## src/rtl/muldiv_sequencer.sv

```systemverilog
// Iterative MULT/MULTU/DIV/DIVU unit with HI/LO registers and a core stall request.
// Optional build macro: MULDIV_EARLY_OUT_EN (multiplies finish once the multiplier runs out of set bits).
module muldiv_sequencer #(
    parameter int XLEN = 32
) (
    input  logic            clk,
    input  logic            reset,
    input  logic            start,
    input  logic [1:0]      op,
    input  logic [XLEN-1:0] rs_val,
    input  logic [XLEN-1:0] rt_val,
    input  logic            mthi,
    input  logic            mtlo,
    input  logic [XLEN-1:0] wdata,
    input  logic            read_req,
    output logic            busy,
    output logic            stall,
    output logic            done,
    output logic            div_by_zero,
    output logic [XLEN-1:0] hi,
    output logic [XLEN-1:0] lo
);
    localparam int CW = $clog2(XLEN);
    localparam int PW = 2 * XLEN;

    typedef enum logic [1:0] {S_IDLE, S_RUN, S_FIX} state_t;

    state_t          state_q, state_d;
    logic [CW-1:0]   cnt_q, cnt_d;
    logic            is_div_q, is_div_d;
    logic            neg_q, neg_d;
    logic            neg_rem_q, neg_rem_d;
    logic            dbz_op_q, dbz_op_d;
    logic [XLEN-1:0] raw_rs_q, raw_rs_d;
    logic [PW-1:0]   mcand_q, mcand_d;
    logic [XLEN-1:0] mplier_q, mplier_d;
    logic [PW-1:0]   acc_q, acc_d;
    logic [XLEN-1:0] hi_q, hi_d;
    logic [XLEN-1:0] lo_q, lo_d;
    logic            done_q, done_d;
    logic            div_by_zero_q, div_by_zero_d;

    logic            rs_neg, rt_neg, last_iter;
    logic [XLEN-1:0] rs_mag, rt_mag, quo_fix, rem_fix;
    logic [XLEN:0]   rem_trial, div_sub;
    logic [PW-1:0]   prod_fix;

    always_comb begin
        state_d       = state_q;
        cnt_d         = cnt_q;
        is_div_d      = is_div_q;
        neg_d         = neg_q;
        neg_rem_d     = neg_rem_q;
        dbz_op_d      = dbz_op_q;
        raw_rs_d      = raw_rs_q;
        mcand_d       = mcand_q;
        mplier_d      = mplier_q;
        acc_d         = acc_q;
        hi_d          = hi_q;
        lo_d          = lo_q;
        done_d        = 1'b0;
        div_by_zero_d = div_by_zero_q;

        // op[0]==0 selects the signed variants; magnitudes are taken at accept.
        rs_neg = ~op[0] & rs_val[XLEN-1];
        rt_neg = ~op[0] & rt_val[XLEN-1];
        rs_mag = rs_neg ? -rs_val : rs_val;
        rt_mag = rt_neg ? -rt_val : rt_val;

        // Restoring divide: partial remainder lives in acc_q's upper half, dividend/quotient in the lower.
        rem_trial = acc_q[PW-1:XLEN-1];
        div_sub   = rem_trial - {1'b0, mcand_q[XLEN-1:0]};

        prod_fix = neg_q ? -acc_q : acc_q;
        quo_fix  = neg_q ? -acc_q[XLEN-1:0] : acc_q[XLEN-1:0];
        rem_fix  = neg_rem_q ? -acc_q[PW-1:XLEN] : acc_q[PW-1:XLEN];

`ifdef MULDIV_EARLY_OUT_EN
        last_iter = (cnt_q == CW'(XLEN - 1)) || (!is_div_q && ((mplier_q >> 1) == '0));
`else
        last_iter = (cnt_q == CW'(XLEN - 1));
`endif

        case (state_q)
            S_IDLE: begin
                if (start) begin
                    state_d       = S_RUN;
                    cnt_d         = '0;
                    is_div_d      = op[1];
                    neg_d         = rs_neg ^ rt_neg;
                    neg_rem_d     = rs_neg;
                    dbz_op_d      = op[1] & (rt_val == '0);
                    raw_rs_d      = rs_val;
                    mcand_d       = {{XLEN{1'b0}}, op[1] ? rt_mag : rs_mag};
                    mplier_d      = rt_mag;
                    acc_d         = op[1] ? {{XLEN{1'b0}}, rs_mag} : '0;
                    div_by_zero_d = 1'b0;
                end else begin
                    if (mthi) hi_d = wdata;
                    if (mtlo) lo_d = wdata;
                end
            end
            S_RUN: begin
                if (is_div_q) begin
                    if (!div_sub[XLEN]) acc_d = {div_sub[XLEN-1:0], acc_q[XLEN-2:0], 1'b1};
                    else                acc_d = {acc_q[PW-2:0], 1'b0};
                end else begin
                    if (mplier_q[0]) acc_d = acc_q + mcand_q;
                    mcand_d  = mcand_q << 1;
                    mplier_d = mplier_q >> 1;
                end
                cnt_d = cnt_q + CW'(1);
                if (last_iter) state_d = S_FIX;
            end
            S_FIX: begin
                state_d = S_IDLE;
                done_d  = 1'b1;
                if (!is_div_q) begin
                    hi_d = prod_fix[PW-1:XLEN];
                    lo_d = prod_fix[XLEN-1:0];
                end else if (dbz_op_q) begin
                    hi_d          = raw_rs_q;
                    lo_d          = '1;
                    div_by_zero_d = 1'b1;
                end else begin
                    hi_d = rem_fix;
                    lo_d = quo_fix;
                end
            end
            default: state_d = S_IDLE;
        endcase
    end

    always_ff @(posedge clk) begin
        if (reset) begin
            state_q       <= S_IDLE;
            cnt_q         <= '0;
            is_div_q      <= 1'b0;
            neg_q         <= 1'b0;
            neg_rem_q     <= 1'b0;
            dbz_op_q      <= 1'b0;
            raw_rs_q      <= '0;
            mcand_q       <= '0;
            mplier_q      <= '0;
            acc_q         <= '0;
            hi_q          <= '0;
            lo_q          <= '0;
            done_q        <= 1'b0;
            div_by_zero_q <= 1'b0;
        end else begin
            state_q       <= state_d;
            cnt_q         <= cnt_d;
            is_div_q      <= is_div_d;
            neg_q         <= neg_d;
            neg_rem_q     <= neg_rem_d;
            dbz_op_q      <= dbz_op_d;
            raw_rs_q      <= raw_rs_d;
            mcand_q       <= mcand_d;
            mplier_q      <= mplier_d;
            acc_q         <= acc_d;
            hi_q          <= hi_d;
            lo_q          <= lo_d;
            done_q        <= done_d;
            div_by_zero_q <= div_by_zero_d;
        end
    end

    assign busy        = (state_q != S_IDLE);
    assign stall       = busy & (read_req | start | mthi | mtlo);
    assign done        = done_q;
    assign div_by_zero = div_by_zero_q;
    assign hi          = hi_q;
    assign lo          = lo_q;
endmodule

```

## config.mk

```make
export PLATFORM = asap7
export DESIGN_NAME = muldiv_sequencer
export DESIGN_NICKNAME = d
export VERILOG_FILES = /design/src/rtl/muldiv_sequencer.sv
export SDC_FILE = /design/constraint.sdc
export NUM_CORES = 1
export LEC_CHECK = 0
export BUFFER_PORTS_ARGS = -buffer_cell BUFx4_ASAP7_75t_R
export CORE_MARGIN = 0.75
export CORE_UTILIZATION = 45
export CORNER = BC
export CTS_BUF_LIST = BUFx2_ASAP7_75t_R
export DETAILED_ROUTE_END_ITERATION = 10
export PLACE_DENSITY = 0.65
export SETUP_SLACK_MARGIN = 15.0
export SYNTH_ARGS = -nofsm -noshare
export SYNTH_HDL_FRONTEND = slang
export SYNTH_SLANG_ARGS = --single-unit
export TNS_END_PERCENT = 1
```

## constraint.sdc

```tcl
# times in ps, capacitances in fF
create_clock -name clk -period 440 [get_ports clk]
set_input_delay 88 -clock clk [delete_from_list [all_inputs] [get_ports clk]]
set_output_delay 88 -clock clk [all_outputs]
set_load 1 [all_outputs]
```

## asap7_excerpts/config.mk

```make
# Some lines of asap7/config.mk
# The design's config.mk overrides what is set with ?=.
export DONT_USE_CELLS          = *x1p*_ASAP7* *xp*_ASAP7*
export DONT_USE_CELLS          += SDF* ICG*
export IO_PLACER_H             ?= M4
export IO_PLACER_V             ?= M5
export PLACE_DENSITY ?= 0.60
export MIN_ROUTING_LAYER       ?= M2
export MIN_CLK_ROUTING_LAYER   ?= M4
export MAX_ROUTING_LAYER       ?= M7
```

## asap7_excerpts/tech.lef

```lef
# Some lines of asap7/lef/asap7_tech_1x_201209.lef
LAYER M2
  TYPE ROUTING ;
  DIRECTION HORIZONTAL ;
  WIDTH 0.018 ;
  PITCH 0.045 0.036 ;
END M2
LAYER M3
  TYPE ROUTING ;
  DIRECTION VERTICAL ;
  PITCH 0.036 ;
  WIDTH 0.018 ;
END M3
LAYER M4
  TYPE ROUTING ;
  DIRECTION HORIZONTAL ;
  PITCH 0.048 ;
  WIDTH 0.024 ;
END M4
LAYER M5
  TYPE ROUTING ;
  DIRECTION VERTICAL ;
  PITCH 0.048 ;
  WIDTH 0.024 ;
END M5
LAYER M6
  TYPE ROUTING ;
  DIRECTION HORIZONTAL ;
  PITCH 0.064 ;
  WIDTH 0.032 ;
END M6
LAYER M7
  TYPE ROUTING ;
  DIRECTION VERTICAL ;
  PITCH 0.064 ;
  WIDTH 0.032 ;
  TYPE ROUTING ;
  DIRECTION VERTICAL ;
END M7
# Some lines of asap7/lef/asap7sc7p5t_28_R_1x_220121a.lef
SITE asap7sc7p5t
  CLASS CORE ;
  SIZE 0.054 BY 0.270 ;
END asap7sc7p5t
```

## asap7_excerpts/setRC.tcl

```tcl
# Some lines of asap7/setRC.tcl
# kohm/um and fF/um, for estimates until the routed wires are extracted.
set_layer_rc -layer M2 -resistance 4.62311E-02 -capacitance 1.84542E-01
set_layer_rc -layer M3 -resistance 3.63251E-02 -capacitance 1.53955E-01
set_layer_rc -layer M4 -resistance 2.03083E-02 -capacitance 1.89434E-01
set_layer_rc -layer M5 -resistance 1.93005E-02 -capacitance 1.71593E-01
set_layer_rc -layer M6 -resistance 1.18619E-02 -capacitance 1.76146E-01
set_layer_rc -layer M7 -resistance 1.25311E-02 -capacitance 1.47030E-01
set_wire_rc -signal -resistance 3.23151E-02 -capacitance 1.73323E-01
set_wire_rc -clock -resistance 5.13971E-02 -capacitance 1.44549E-01
```

## asap7_excerpts/cells.lib

```liberty
/* Excerpt of the cell library that the flow read, with its values unchanged. It holds, for a
   selection of cell families, the type with the most instances after synthesis (run 1). Some cells
   of the worst setup path after layout (run 1) are included. Delay tables are given for some arcs
   of that path, cut to the rows and columns near its slews and loads. Of an arc's conditions, only
   those that set its delay on the path are kept. Units and nominal conditions, the same in each
   file, are given once. Everything else is left out. */
/* asap7/lib/NLDM/asap7sc7p5t_INVBUF_RVT_FF_nldm_220122.lib.gz */
library (asap7sc7p5t_INVBUF_RVT_FF_nldm_211120) {
  delay_model : table_lookup;
  capacitive_load_unit (1,ff);
  leakage_power_unit : "1pW";
  time_unit : "1ps";
  voltage_unit : "1V";
  nom_temperature : 0;
  nom_voltage : 0.77;
  operating_conditions (PVT_0P77V_0C) {
    process : 1;
    temperature : 0;
    voltage : 0.77;
  }
  lu_table_template (delay_template_7x7_x1) {
    variable_1 : input_net_transition;
    variable_2 : total_output_net_capacitance;
  }
  cell (BUFx2_ASAP7_75t_R) {
    area : 0.0729;
    leakage_power () {
      value : 86.9786;
    }
    pin (Y) {
      direction : output;
      function : "A";
      max_capacitance : 92.16;
    }
    pin (A) {
      direction : input;
      capacitance : 0.577042;
    }
  }
  cell (INVx1_ASAP7_75t_R) {
    area : 0.04374;
    pin (Y) {
      direction : output;
      function : "!A";
      max_capacitance : 46.08;
      timing () {
        related_pin : "A";
        timing_sense : negative_unate;
        timing_type : combinational;
        cell_rise (delay_template_7x7_x1) {
          index_1 ("20, 40");
          index_2 ("2.88, 5.76");
          values ( \
            "16.0743, 23.6779", \
            "21.4407, 30.6086" \
          );
        }
      }
    }
    pin (A) {
      direction : input;
      capacitance : 0.683716;
    }
  }
}
/* asap7/lib/NLDM/asap7sc7p5t_OA_RVT_FF_nldm_211120.lib.gz */
library (asap7sc7p5t_OA_RVT_FF_nldm_211120) {
  lu_table_template (delay_template_7x7_x1) {
    variable_1 : input_net_transition;
    variable_2 : total_output_net_capacitance;
  }
  cell (OAI21x1_ASAP7_75t_R) {
    area : 0.11664;
    pin (Y) {
      direction : output;
      function : "(!A1 * !A2) + (!B)";
      max_capacitance : 46.08;
      timing () {
        related_pin : "A2";
        timing_sense : negative_unate;
        timing_type : combinational;
        cell_rise (delay_template_7x7_x1) {
          index_1 ("5, 10, 20, 40");
          index_2 ("1.44, 2.88");
          values ( \
            "9.5004, 13.1941", \
            "10.7015, 14.4116", \
            "12.7978, 16.8088", \
            "15.9262, 20.5735" \
          );
        }
      }
    }
    pin (A1) {
      direction : input;
      capacitance : 1.23921;
    }
    pin (A2) {
      direction : input;
      capacitance : 1.07892;
    }
    pin (B) {
      direction : input;
      capacitance : 1.37889;
    }
  }
}
/* asap7/lib/NLDM/asap7sc7p5t_SIMPLE_RVT_FF_nldm_211120.lib.gz */
library (asap7sc7p5t_SIMPLE_RVT_FF_nldm_250407) {
  lu_table_template (delay_template_7x7) {
    variable_1 : input_net_transition;
    variable_2 : total_output_net_capacitance;
  }
  cell (MAJx2_ASAP7_75t_R) {
    area : 0.13122;
    pin (Y) {
      direction : output;
      function : "(A * B) + (A * C) + (B * C)";
      max_capacitance : 92.16;
      timing () {
        related_pin : "C";
        timing_sense : positive_unate;
        timing_type : combinational;
        when : "(!A * B)";
        cell_fall (delay_template_7x7) {
          index_1 ("5, 10, 20, 40");
          index_2 ("1.44, 2.88, 5.76, 11.52");
          values ( \
            "19.4787, 22.0238, 26.22, 33.548", \
            "20.8327, 23.3755, 27.5774, 34.9111", \
            "23.2751, 25.8125, 30.0167, 37.3536", \
            "27.2151, 29.8201, 34.1, 41.498" \
          );
        }
      }
    }
    pin (A) {
      direction : input;
      capacitance : 0.660089;
    }
    pin (B) {
      direction : input;
      capacitance : 1.2507;
    }
    pin (C) {
      direction : input;
      capacitance : 1.07706;
    }
  }
  cell (NAND2x1_ASAP7_75t_R) {
    area : 0.08748;
    cell_leakage_power : 73.0228;
    leakage_power () {
      value : 73.0228;
    }
    pin (Y) {
      direction : output;
      function : "(!A) + (!B)";
      max_capacitance : 46.08;
    }
    pin (A) {
      direction : input;
      capacitance : 1.07898;
    }
    pin (B) {
      direction : input;
      capacitance : 1.08055;
    }
  }
  cell (OR4x1_ASAP7_75t_R) {
    area : 0.10206;
    pin (Y) {
      direction : output;
      function : "(A) + (B) + (C) + (D)";
      max_capacitance : 46.08;
      timing () {
        related_pin : "B";
        timing_sense : positive_unate;
        timing_type : combinational;
        cell_fall (delay_template_7x7) {
          index_1 ("40, 80");
          index_2 ("0.72, 1.44, 2.88");
          values ( \
            "30.6761, 33.656, 38.4304", \
            "36.7553, 39.7957, 44.6894" \
          );
        }
      }
    }
    pin (A) {
      direction : input;
      capacitance : 0.65693;
    }
    pin (B) {
      direction : input;
      capacitance : 0.613645;
    }
    pin (C) {
      direction : input;
      capacitance : 0.612334;
    }
    pin (D) {
      direction : input;
      capacitance : 0.630443;
    }
  }
  cell (XNOR2x2_ASAP7_75t_R) {
    area : 0.16038;
    cell_leakage_power : 154.365;
    leakage_power () {
      value : 154.365;
    }
    pin (Y) {
      direction : output;
      function : "(A * B) + (!A * !B)";
      max_capacitance : 92.16;
    }
    pin (A) {
      direction : input;
      capacitance : 1.08224;
    }
    pin (B) {
      direction : input;
      capacitance : 1.01434;
    }
  }
}
/* asap7/lib/NLDM/asap7sc7p5t_SEQ_RVT_FF_nldm_220123.lib */
library (asap7sc7p5t_SEQ_RVT_FF_nldm_220123) {
  lu_table_template (delay_template_7x7) {
    variable_1 : input_net_transition;
    variable_2 : total_output_net_capacitance;
  }
  cell (DFFHQNx1_ASAP7_75t_R) {
    area : 0.2916;
    leakage_power () {
      value : 150.698;
    }
    pin (QN) {
      direction : output;
      function : "IQN";
      max_capacitance : 46.08;
      timing () {
        related_pin : "CLK";
        timing_sense : non_unate;
        timing_type : rising_edge;
        cell_fall (delay_template_7x7) {
          index_1 ("10, 20");
          index_2 ("2.88, 5.76");
          values ( \
            "43.095, 51.954", \
            "45.8049, 54.6668" \
          );
        }
      }
    }
    pin (CLK) {
      direction : input;
      capacitance : 0.52201;
    }
    pin (D) {
      direction : input;
      capacitance : 0.62135;
    }
    ff (IQN,IQNN) {
      clocked_on : "CLK";
      next_state : "!D";
    }
  }
}
```

Use of the excerpt's cells after synthesis (run 1).
Cells by type: BUFx2 (count 278, area of all instances 20.266 um^2); DFFHQNx1 (count 269, area of all instances 78.440 um^2); XNOR2x2 (count 259, area of all instances 41.538 um^2); NAND2x1 (count 242, area of all instances 21.170 um^2); INVx1 (count 217, area of all instances 9.492 um^2); MAJx2 (count 85, area of all instances 11.154 um^2); OAI21x1 (count 38, area of all instances 4.432 um^2); OR4x1 (count 37, area of all instances 3.776 um^2); types not in the excerpt (32) (count 1740, area of all instances 190.940 um^2); total (count 3165, area of all instances 381.209 um^2).

Cell delays on the worst setup path of the routed design (run 1). Extracted parasitics: loads include the wires, and delays are computed at the effective capacitance, not at the whole load.

Path type: register to register. Clock arrival at the launching flip-flop: 83.5 ps.

Arcs: DFFHQNx1 (timing arc CLK -> QN, transitions rise -> fall, wire delay to the input 0.0 ps, slew at the input 19.0 ps, fanout 6, load capacitance 5.05 fF, cell delay 52.1 ps); INVx1 (timing arc A -> Y, transitions fall -> rise, wire delay to the input 0.2 ps, slew at the input 36.5 ps, fanout 4, load capacitance 5.53 fF, cell delay 28.5 ps); FAx1 (timing arc B -> CON, transitions rise -> fall, wire delay to the input 0.2 ps, slew at the input 40.3 ps, fanout 2, load capacitance 2.37 fF, cell delay 29.0 ps); MAJx2 (timing arc C -> Y, transitions fall -> fall, wire delay to the input 0.2 ps, slew at the input 36.3 ps, fanout 1, load capacitance 1.67 fF, cell delay 26.8 ps); MAJx2 (timing arc C -> Y, transitions fall -> fall, wire delay to the input 0.3 ps, slew at the input 11.3 ps, fanout 4, load capacitance 3.55 fF, cell delay 24.5 ps); OA211x2 (timing arc A1 -> Y, transitions fall -> fall, wire delay to the input 0.4 ps, slew at the input 15.6 ps, fanout 3, load capacitance 3.34 fF, cell delay 27.9 ps); OA211x2 (timing arc A1 -> Y, transitions fall -> fall, wire delay to the input 0.5 ps, slew at the input 16.3 ps, fanout 3, load capacitance 3.81 fF, cell delay 28.8 ps); OR3x1 (timing arc B -> Y, transitions fall -> fall, wire delay to the input 0.6 ps, slew at the input 17.9 ps, fanout 1, load capacitance 0.63 fF, cell delay 21.7 ps); OA211x2 (timing arc B -> Y, transitions fall -> fall, wire delay to the input 0.1 ps, slew at the input 8.0 ps, fanout 2, load capacitance 2.87 fF, cell delay 29.2 ps); OAI21x1 (timing arc A2 -> Y, transitions fall -> rise, wire delay to the input 0.5 ps, slew at the input 15.1 ps, fanout 2, load capacitance 2.49 fF, cell delay 14.5 ps); AOI221x1 (timing arc B2 -> Y, transitions rise -> fall, wire delay to the input 0.3 ps, slew at the input 20.9 ps, fanout 4, load capacitance 5.84 fF, cell delay 33.5 ps); OR4x1 (timing arc B -> Y, transitions fall -> fall, wire delay to the input 1.5 ps, slew at the input 65.4 ps, fanout 1, load capacitance 0.78 fF, cell delay 34.8 ps); AND4x1 (timing arc C -> Y, transitions fall -> fall, wire delay to the input 0.1 ps, slew at the input 11.1 ps, fanout 1, load capacitance 0.61 fF, cell delay 13.2 ps); AO32x1 (timing arc B2 -> Y, transitions fall -> fall, wire delay to the input 0.1 ps, slew at the input 6.1 ps, fanout 1, load capacitance 0.67 fF, cell delay 21.1 ps).

Arrival time: 474.1 ps. Data required time: 518.6 ps. Slack: 44.5 ps.

==> impl_summary.txt, run 1 <==
----------------------------------------------------
[Placed design]
  Placed Area ... 396 sq um
  Detailed Place HPWL ... 9520 microns
  Count of buffers inserted at the top-level ports ... 171
  Final Wtd Congestion ... 0.659

[Detailed routing]
  Post-route M2 wirelength ... 4150 microns
  DRT iter0 DRCs ... 838
  Wire length per cell ... 3.42 microns
  Avg Vias per Cell ... 9.11
  Total via count in the routed design ... 32,069
  DRT antenna net count ... 0
  Drt first pass iters ... 4
  Total M3 wirelength after detailed routing ... 5560 microns
  Final WL ... 12,000 microns
  Wire length on M4 ... 1860 microns
  DR DRC count ... 0

[Power and ir drop]
  Pint ... 1.89 mW
  Portion of total power attributed to the clock network ... 0.206
  VDD IR-drop max ... 2420 uV
  Reg power frac ... 0.371
  Leakage component of the power ... 290 nW
  Power density cells ... 7460 nW/um^2
  Power dissipated by switching net loads ... 1.11 mW
  Combinational cell fraction of total power ... 0.423
  Sw Share ... 0.371

[Synth]
  Syn Inst Count ... 3,165
  Mean instance size in the synthesized netlist ... 0.120 sq um
  Sequential share of the synthesized area ... 0.206
  Post-synth ARST share ... 0
  Post-synth top area share ... 0.206
  Syn. warnings ... 1
  Yosys cell types ... 40
  Flip-flop and latch count after synthesis ... 269
  Net count of the mapped netlist ... 3,271
  Syn Std Cell Area ... 381 sq um
  Cells taking the most area after synthesis ... DFFHQNx1 21%, XNOR2x2 11%, OA211x2 6.6%
  Cell accounting for the most synthesized area ... DFFHQNx1
  Most used flip-flop cell after synthesis ... DFFHQNx1

[STA]
  Rel. slew slack ... 0.0450
  Setup repair after global routing missed its margin ... no
  Final cycle utilization of the critical path ... 0.899
  Worst setup skew after layout ... 12.4 ps
  Slew Viols, Final ... 0
  Total negative slack ... 0 ps
  Fmax ... 2530 MHz
  Post-layout min period ... 396 ps
  Actual transition at the worst max-transition pin ... 306 ps
  Final hold violation count ... 0
  Finish-stage setup viols ... 0

[Clock tree]
  Maximum count of clock buffers along a single path ... 3
  Clock latency reported for the late side of the worst-skew pair ... 89 ps
  Clock transition at path regs ... 20 ps
  CTS-repair resized insts ... 0
  Number of buffers added by the clock tree synthesis step ... 51
  Post-CTS repair timing setup buffer count ... 0
  H-tree levels ... 2
  Cell at the root of the clock tree ... BUFx2
  CTS tree ... done
  Hold-fix buffer count after cts ... 0
  Clk sinks ... 269

[Floorplan]
  Number of standard-cell rows in the floorplan ... 107
  I/O pins ... 172
  Area of the placeable core ... 839 sq um
  DIE WIDTH ... 30.6 microns
  Die span in y ... 30.6 microns
  Die footprint ... 937 sq um
  Effective utilization at floorplan ... 0.454

[Final layout]
  Share of final-layout standard cells stronger than drive strength 1 ... 0.487
  Synth-to-layout area growth ... 5.56%
  Final standard cell area without fillers ... 402 sq um
  Layout Nets ... 3,322
  ANT cells ... 0

[Critical path]
  Crit path kind ... register to register
  Critical path required time ... 519 ps
  Critical Path AT ... 474 ps
  Crit-path max FO ... 6
  Sort of element at the start of the critical path ... register
  Sort of element at the end of the critical path ... register

[GRT]
  Largest net degree at the start of global routing ... 103
  Total track usage ... 0.150
  Number of global-route vias before repair ... 27,749
  Global-route wire length before repair ... 17,100 microns
  Gr ovfl total ... 0

[Job]
  Max-capacitance violation count ... 0

[Status]
  Outcome ... completed

[Min path]
  Worst min-delay path class ... input port to register

----------------------------------------------------
Yosys cell counts, types with 6 or more instances:
| cell | instances |
|---|---|
| AO32x1 | 27 |
| OA22x2 | 15 |
| XOR2x2 | 99 |
| NAND3x1 | 6 |
| AO21x1 | 216 |
| AND2x2 | 203 |
| OR3x1 | 80 |
| OR2x2 | 97 |
| OA21x2 | 212 |
| OAI21x1 | 38 |
| OAI22x1 | 45 |
| BUFx2 | 278 |
| NOR2x1 | 96 |
| AO22x1 | 14 |
| OA211x2 | 215 |
| AND4x1 | 65 |
| AO221x1 | 83 |
| OR5x1 | 7 |
| NAND2x1 | 242 |
| AOI21x1 | 35 |
| OR4x1 | 37 |
| AND3x1 | 110 |
| MAJx2 | 85 |
| OA222x2 | 10 |
| INVx1 | 217 |
| XNOR2x2 | 259 |
| DFFHQNx1 | 269 |
| AND5x1 | 15 |
| AOI221x1 | 7 |
| AOI211x1 | 56 |
routing by layer:
layer,GRT usage,vias up,share of wire
M4,0.0670,412,0.15
M3,0.290,2867,0.46
M1,-,11308,-
M5,0.0356,14,0.036
M6,0.00162,2,0.0014
M7,0,-,0.00025
M2,0.337,17466,0.35
layout make-up:
class                      instances  area (sq um)
timing repair buffer             278          27.3
clock buffer                      67          4.88
clock inverter                    22          1.43
inverter                         217          9.52
multi-input combinational       2399           273
sequential                       269          78.5
fill                            4344           437
tap                              268          7.81
logic make-up (layout without fill, tap and decap cells):
kind of cell               after synthesis  after routing  share of synthesized area
AOI/OAI and AO/OA                      992            992                      0.306
DFF                                    269            269                      0.206
adders and majority gates               87             87                     0.0303
buffers and inverters                  497            584                     0.0785
xor gates and xnor gates               359            359                      0.151
and+or+nand+nor                        961            961                      0.228
registers in the layout, indices dropped and copies added (netlist names):
name	count
hi	32
neg_rem_q	1
raw_rs_q	32
state_q	2
acc_q	64
mplier_q	32
neg_q	1
mcand_q	64
lo	32
is_div_q	1
done	1
dbz_op_q	1
div_by_zero	1
cnt_q	5
critical path: stages (launching register included):
cell and delay, ps:
DFFHQNx1 52, INVx1 29, FAx1 29, MAJx2 27
MAJx2 25, OA211x2 28, OA211x2 29, OR3x1 22
OA211x2 29, OAI21x1 14, AOI221x1 34, OR4x1 35
AND4x1 13, AO32x1 21
placed cells by master, fill, tap and decap left out, types with 83 or more instances in the layout:
cell / n
AND3x1: 110
AND2x2: 203
NOR2x1: 96
AO221x1: 83
BUFx3: 98
OA211x2: 215
OA21x2: 212
AO21x1: 216
MAJx2: 85
XNOR2x2: 259
DFFHQNx1: 268
XOR2x2: 99
BUFx4: 171
INVx1: 215
OR2x2: 97
NAND2x1: 240
final timing paths:
| path | cells after the start | to | slack (ps) | start |
|---|---|---|---|---|
| setup / recovery | 13 | acc_q[56]$_SDFFE_PP0P_ | 44 | acc_q[1]$_SDFFE_PP0P_ |
| hold / removal | 2 | lo[16]$_SDFFE_PP0P_ | 18 | reset |
| setup reg to reg | 13 | acc_q[56]$_SDFFE_PP0P_ | 44 | acc_q[1]$_SDFFE_PP0P_ |
| hold reg to reg | 1 | mplier_q[12]$_SDFFE_PP0P_ | 40 | mplier_q[12]$_SDFFE_PP0P_ |
power by group through the flow:
stage                     clock network, mW  registers, mW  logic (mW)
final                                 0.619           1.11        1.27
after global routing                  0.657           1.12        1.30
after CTS                             0.617           1.11        1.25
after detailed placement                  0           1.14        1.25
after global placement                    0           1.14        1.24
after floorplan                           0           1.08        1.08
per-stage QoR:
| stage | utilization | hold WS (ps) | std cells | worst slack, ps | total power [mW] |
|---|---|---|---|---|---|
| 2_1_floorplan | - | 38.2 | 3165 | 37.2 | 2.16 |
| 3_3_place_gp | 0.472 | 39.5 | 3430 | 12.6 | 2.38 |
| 3_5_place_dp | 0.472 | 39.5 | 3431 | 10.1 | 2.39 |
| 4_1_cts | 0.479 | 16.3 | 3520 | 51.0 | 2.98 |
| 5_1_grt | 0.479 | 12.3 | 3520 | 39.5 | 3.07 |
| 6_report | 0.479 | 18.3 | 3520 | 44.5 | 3.00 |
Power figures use the tool's default switching activity.
==> inputs of run 2 (changes only) <==
--- a/config.mk
+++ b/config.mk
@@ -7,13 +7,12 @@
 export LEC_CHECK = 0
 export BUFFER_PORTS_ARGS = -buffer_cell BUFx4_ASAP7_75t_R
 export CORE_MARGIN = 0.75
-export CORE_UTILIZATION = 45
+export CORE_UTILIZATION = 60
 export CORNER = BC
 export CTS_BUF_LIST = BUFx2_ASAP7_75t_R
 export DETAILED_ROUTE_END_ITERATION = 10
-export PLACE_DENSITY = 0.65
+export PLACE_DENSITY = 0.82
 export SETUP_SLACK_MARGIN = 15.0
 export SYNTH_ARGS = -nofsm -noshare
 export SYNTH_HDL_FRONTEND = slang
 export SYNTH_SLANG_ARGS = --single-unit
-export TNS_END_PERCENT = 1
==> impl_summary.txt, run 2 (synthesized netlist as in run 1, its figures left out) <==
----------------------------------------------------
[Floorplan]
  Die footprint ... 713 sq um
  Effective utilization at floorplan ... 0.603
  Area of the placeable core ... 632 sq um
  Die span in y ... 26.7 microns
  Number of standard-cell rows in the floorplan ... 93
  I/O pins ... 172
  DIE WIDTH ... 26.7 microns

[Clock tree]
  Post-CTS repair timing setup buffer count ... 0
  Hold-fix buffer count after cts ... 0
  CTS tree ... done
  H-tree levels ... 2
  CTS-repair resized insts ... 0
  Maximum count of clock buffers along a single path ... 3
  Clk sinks ... 269
  Cell at the root of the clock tree ... BUFx2
  Clock latency reported for the late side of the worst-skew pair ... 86 ps
  Number of buffers added by the clock tree synthesis step ... 50
  Clock transition at path regs ... 21 ps

[STA]
  Setup repair after global routing missed its margin ... no
  Total negative slack ... 0 ps
  Rel. slew slack ... -0.171
  Final cycle utilization of the critical path ... 0.902
  Slew Viols, Final ... 54
  Post-layout min period ... 397 ps
  Finish-stage setup viols ... 0
  Final hold violation count ... 0
  Fmax ... 2520 MHz
  Worst setup skew after layout ... 10.4 ps
  Actual transition at the worst max-transition pin ... 375 ps

[Detailed routing]
  Drt first pass iters ... 7
  DRT antenna net count ... 0
  Total M3 wirelength after detailed routing ... 5400 microns
  Post-route M2 wirelength ... 3360 microns
  Avg Vias per Cell ... 9.22
  DR DRC count ... 0
  Final WL ... 11,400 microns
  DRT iter0 DRCs ... 918
  Wire length per cell ... 3.27 microns
  Wire length on M4 ... 2010 microns
  Total via count in the routed design ... 32,031

[Critical path]
  Sort of element at the start of the critical path ... register
  Longest individual stage delay on the worst path ... 51 ps
  Cell with the most instances on the worst path ... OA211x2
  Critical path required time ... 517 ps
  Worst r2r dst ... acc_q[40]$_SDFFE_PP0P_
  Crit path kind ... register to register
  Cell depth of the worst flop-to-flop path ... 13
  Sort of element at the end of the critical path ... register
  Critical Path AT ... 474 ps
  Worst path cell trace ... INVx1 > FAx1 > MAJx2 > MAJx2 > OA211x2 > OA211x2 > OR3x1 > OA211x2 > OAI21x1 > AOI221x1 > XOR2x2 > NAND2x1 > AO32x1
  Worst setup slack for register-to-register paths ... 43 ps
  Library cell contributing the largest single delay on the critical path ... DFFHQNx1
  Crit-path max FO ... 6
  Worst reg2reg startpoint ... acc_q[1]$_SDFFE_PP0P_

[GRT]
  Largest net degree at the start of global routing ... 102
  Gr ovfl total ... 0
  Number of global-route vias before repair ... 28,017
  Total track usage ... 0.186
  Global-route wire length before repair ... 16,400 microns

[Placed design]
  Count of buffers inserted at the top-level ports ... 171
  Post-placement cell count ... 3,391
  Placed Area ... 395 sq um
  Detailed Place HPWL ... 8920 microns
  Final Wtd Congestion ... 0.667

[Power and ir drop]
  Power density cells ... 7460 nW/um^2
  Leakage component of the power ... 290 nW
  Overall power after layout ... 2.99 mW
  VDD IR-drop max ... 2640 uV

[Final layout]
  Area of the multi-input gates ... 273 sq um
  Sequential Area ... 78.5 sq um
  Post-layout instance count excluding filler cells ... 3,475
  ANT cells ... 0
  Layout Nets ... 3,316
  Synth-to-layout area growth ... 5.16%
  Largest registers ... acc_q (64), mcand_q (64)
  Most common cell after layout, fill and taps aside ... DFFHQNx1
  Final standard cell area without fillers ... 401 sq um
  Share of final-layout standard cells stronger than drive strength 1 ... 0.485
  Commonest cells after routing, fill and taps aside ... 268 x DFFHQNx1, 259 x XNOR2x2, 240 x NAND2x1
  Number of fill cells in the layout ... 3,213

[Min path]
  Hold path startpoint ... reset
  Worst hold path stage count ... 2
  Worst min-delay path class ... input port to register
  Worst Hold End ... mcand_q[29]$_SDFFE_PP0P_

[Status]
  Outcome ... finished with violations
  Failing checks ... max-slew violations

[Job]
  Max-capacitance violation count ... 0

----------------------------------------------------
[run 2: cell count changes in the layout (fill, tap and decap cells not counted), sizes merged]
cell  delta
BUF      -3
INV      -7
[run 2: metal layers]
layer,vias to the layer above,part of all wire,GRT usage
M7,-,0,0
M6,0,0.0014,0.00186
M5,6,0.051,0.0603
M4,477,0.18,0.0747
M3,3287,0.48,0.375
M2,16969,0.30,0.399
M1,11292,-,-
[run 2: critical path: cells and delay by family, from the launching register on]
family	cells	cell delay, ps
simple gates	2	29
flops	1	51
xor+xnor	1	36
fa+ha+maj	3	82
compound gates	6	160
buf+inv	1	29
[run 2: through the flow]
stage / setup WS (ps) / util / hold WS (ps)
after floorplan: 37.2 / - / 38.2
after global placement: 15.3 / 0.625 / 39.5
after detailed placement: 11.7 / 0.625 / 39.5
after CTS: 55.6 / 0.634 / 22.4
after global routing: 42.2 / 0.634 / 18.9
final: 43.0 / 0.634 / 24.2
[run 2: how the worst max path moves through the flow]
stage | from | end | slack, ps | cells after the start
finish | acc_q[1]$_SDFFE_PP0P_ | acc_q[40]$_SDFFE_PP0P_ | 43 | 13
detailed placement | rt_val[0] | mplier_q[30]$_SDFFE_PP0P_ | 12 | 12
global route | acc_q[1]$_SDFFE_PP0P_ | acc_q[40]$_SDFFE_PP0P_ | 42 | 13
CTS | acc_q[1]$_SDFFE_PP0P_ | acc_q[56]$_SDFFE_PP0P_ | 56 | 13
floorplan | rt_val[3] | mplier_q[30]$_SDFFE_PP0P_ | 37 | 11
global placement | rt_val[0] | mplier_q[30]$_SDFFE_PP0P_ | 15 | 12
[run 2: report_power, final]
part / switching, mW / internal [mW]
logic: 0.616 / 0.661
registers: 0.0984 / 1.01
clock network: 0.384 / 0.218
total: 1.10 / 1.89
[run 2: layout make-up]
class | count | share of cell area
clock inverters | 15 | 0.00240
inverters | 217 | 0.0238
clock buffers | 69 | 0.0125
multi-input cells | 2399 | 0.681
well taps | 233 | 0.0169
flip-flops and latches | 269 | 0.196
repair buffers | 273 | 0.0677
==> inputs of run 3 (changes only) <==
--- a/config.mk
+++ b/config.mk
@@ -12,6 +12,7 @@
 export CTS_BUF_LIST = BUFx2_ASAP7_75t_R
 export DETAILED_ROUTE_END_ITERATION = 10
 export PLACE_DENSITY = 0.82
+export RECOVER_POWER = 25
 export SETUP_SLACK_MARGIN = 15.0
 export SYNTH_ARGS = -nofsm -noshare
 export SYNTH_HDL_FRONTEND = slang
==> impl_summary.txt, run 3 (synthesized netlist as in run 1, its figures left out) <==
----------------------------------------------------
[GRT]
  Largest net degree at the start of global routing ... 102
  Total track usage ... 0.186
  Global-route wire length before repair ... 16,400 microns
  Number of global-route vias before repair ... 28,017
  Gr ovfl total ... 0

[Floorplan]
  Effective utilization at floorplan ... 0.603
  DIE WIDTH ... 26.7 microns
  Die span in y ... 26.7 microns
  Die footprint ... 713 sq um
  Number of standard-cell rows in the floorplan ... 93
  Area of the placeable core ... 632 sq um
  I/O pins ... 172

[Clock tree]
  Cell at the root of the clock tree ... BUFx2
  CTS tree ... done
  Number of buffers added by the clock tree synthesis step ... 50
  CTS-repair resized insts ... 0
  Hold-fix buffer count after cts ... 0
  Clock transition at path regs ... 21 ps
  H-tree levels ... 2
  Maximum count of clock buffers along a single path ... 3
  Post-CTS repair timing setup buffer count ... 0
  Clock latency reported for the late side of the worst-skew pair ... 85 ps
  Clk sinks ... 269

[Final layout]
  Share of final-layout standard cells stronger than drive strength 1 ... 0.485
  Final Util ... 0.634
  Largest registers ... acc_q (64), mcand_q (64)
  Layout Nets ... 3,316
  Synth-to-layout area growth ... 5.10%
  Most common cell after layout, fill and taps aside ... DFFHQNx1
  Number of fill cells in the layout ... 3,215
  Commonest cells after routing, fill and taps aside ... 268 x DFFHQNx1, 259 x XNOR2x2, 240 x NAND2x1
  ANT cells ... 0

[Critical path]
  Beginning of the critical path ... acc_q[1]$_SDFFE_PP0P_
  Sort of element at the start of the critical path ... register
  Crit path kind ... register to register
  Critical Path AT ... 473 ps
  Sort of element at the end of the critical path ... register
  Worst reg2reg startpoint ... acc_q[1]$_SDFFE_PP0P_
  Longest individual stage delay on the worst path ... 51 ps
  Cell with the most instances on the worst path ... OA211x2
  Library cell contributing the largest single delay on the critical path ... DFFHQNx1
  Worst path cell trace ... INVx1 > FAx1 > MAJx2 > MAJx2 > OA211x2 > OA211x2 > OR3x1 > OA211x2 > OAI21x1 > AOI221x1 > XOR2x2 > NAND2x1 > AO32x1
  Crit-path max FO ... 6
  Critical path required time ... 517 ps

[Status]
  Failing checks ... max-capacitance violations, max-slew violations
  Outcome ... finished with violations

[STA]
  Finish-stage setup viols ... 0
  Actual transition at the worst max-transition pin ... 462 ps
  Setup repair after global routing missed its margin ... no
  Total negative slack ... 0 ps
  Rel. slew slack ... -0.443
  Final cycle utilization of the critical path ... 0.900
  Fmax ... 2520 MHz
  Final hold violation count ... 0
  Slew Viols, Final ... 110
  Worst setup skew after layout ... 10.1 ps
  Post-layout min period ... 396 ps

[Placed design]
  Final Wtd Congestion ... 0.667
  Count of buffers inserted at the top-level ports ... 171
  Detailed Place HPWL ... 8920 microns

[Power and ir drop]
  VDD IR-drop max ... 2650 uV
  Leakage component of the power ... 290 nW
  Power density cells ... 7470 nW/um^2

[Detailed routing]
  DRT antenna net count ... 0
  DRT iter0 DRCs ... 914
  Final WL ... 11,400 microns
  DR DRC count ... 0
  Wire length per cell ... 3.27 microns
  Drt first pass iters ... 7
  Avg Vias per Cell ... 9.24
  Total via count in the routed design ... 32,103

[Min path]
  Worst min-delay path class ... input port to register
  Hold path startpoint ... reset

[Job]
  Max-capacitance violation count ... 1

----------------------------------------------------
run 3: worst paths after layout:
path / end / slack (ps) / cells after the start
setup / recovery: acc_q[40]$_SDFFE_PP0P_ / 44 / 13
hold / removal: mcand_q[29]$_SDFFE_PP0P_ / 28 / 2
setup reg to reg: acc_q[40]$_SDFFE_PP0P_ / 44 / 13
hold reg to reg: mplier_q[13]$_SDFFE_PP0P_ / 40 / 1
run 3: power breakdown:
| group | internal [mW] | leakage (nW) | total (mW) | switching, mW |
|---|---|---|---|---|
| sequential | 1.01 | 43.8 | 1.11 | 0.0983 |
| clock | 0.218 | 3.59 | 0.601 | 0.383 |
| combinational | 0.666 | 242 | 1.28 | 0.616 |
run 3: area by class of cell:
type / count / area [sq um] / area share
Clock buffer: 69 / 5.03 / 0.0126
Clock inverter: 15 / 0.962 / 0.00240
Sequential cell: 269 / 78.5 / 0.196
Tap cell: 233 / 6.79 / 0.0170
Inverter: 217 / 9.52 / 0.0238
Timing Repair Buffer: 273 / 26.9 / 0.0672
Multi-Input combinational cell: 2399 / 273 / 0.681
run 3: routing by layer:
| metal | track usage | vias to the layer above | routed length [microns] |
|---|---|---|---|
| M2 | 0.399 | 17077 | 3380 |
| M5 | 0.0603 | 6 | 579 |
| M7 | 0 | - | 0 |
| M1 | - | 11292 | - |
| M6 | 0.00186 | 0 | 15 |
| M4 | 0.0747 | 479 | 1990 |
| M3 | 0.375 | 3249 | 5390 |
run 3: stage by stage:
stage,area (sq um),worst slack [ps],cells,hold slack (ps),power [mW]
detailed placement,395,11.7,3391,39.5,2.38
finish,401,43.9,3475,27.5,2.99
global placement,395,15.3,3391,39.5,2.37
floorplan,381,37.2,3165,38.2,2.16
global route,401,42.2,3475,22.4,3.05
CTS,401,55.6,3475,22.4,2.95
run 3: critical path, delay by kind of cell (launching register included):
family | cells | cell delay [ps]
AO/OA/AOI/OAI | 6 | 159
XOR/XNOR | 1 | 36
adder cells (fa/ha/maj) | 3 | 82
buffers and inverters | 1 | 29
flip-flops | 1 | 51
AND/OR/NAND/NOR | 2 | 29
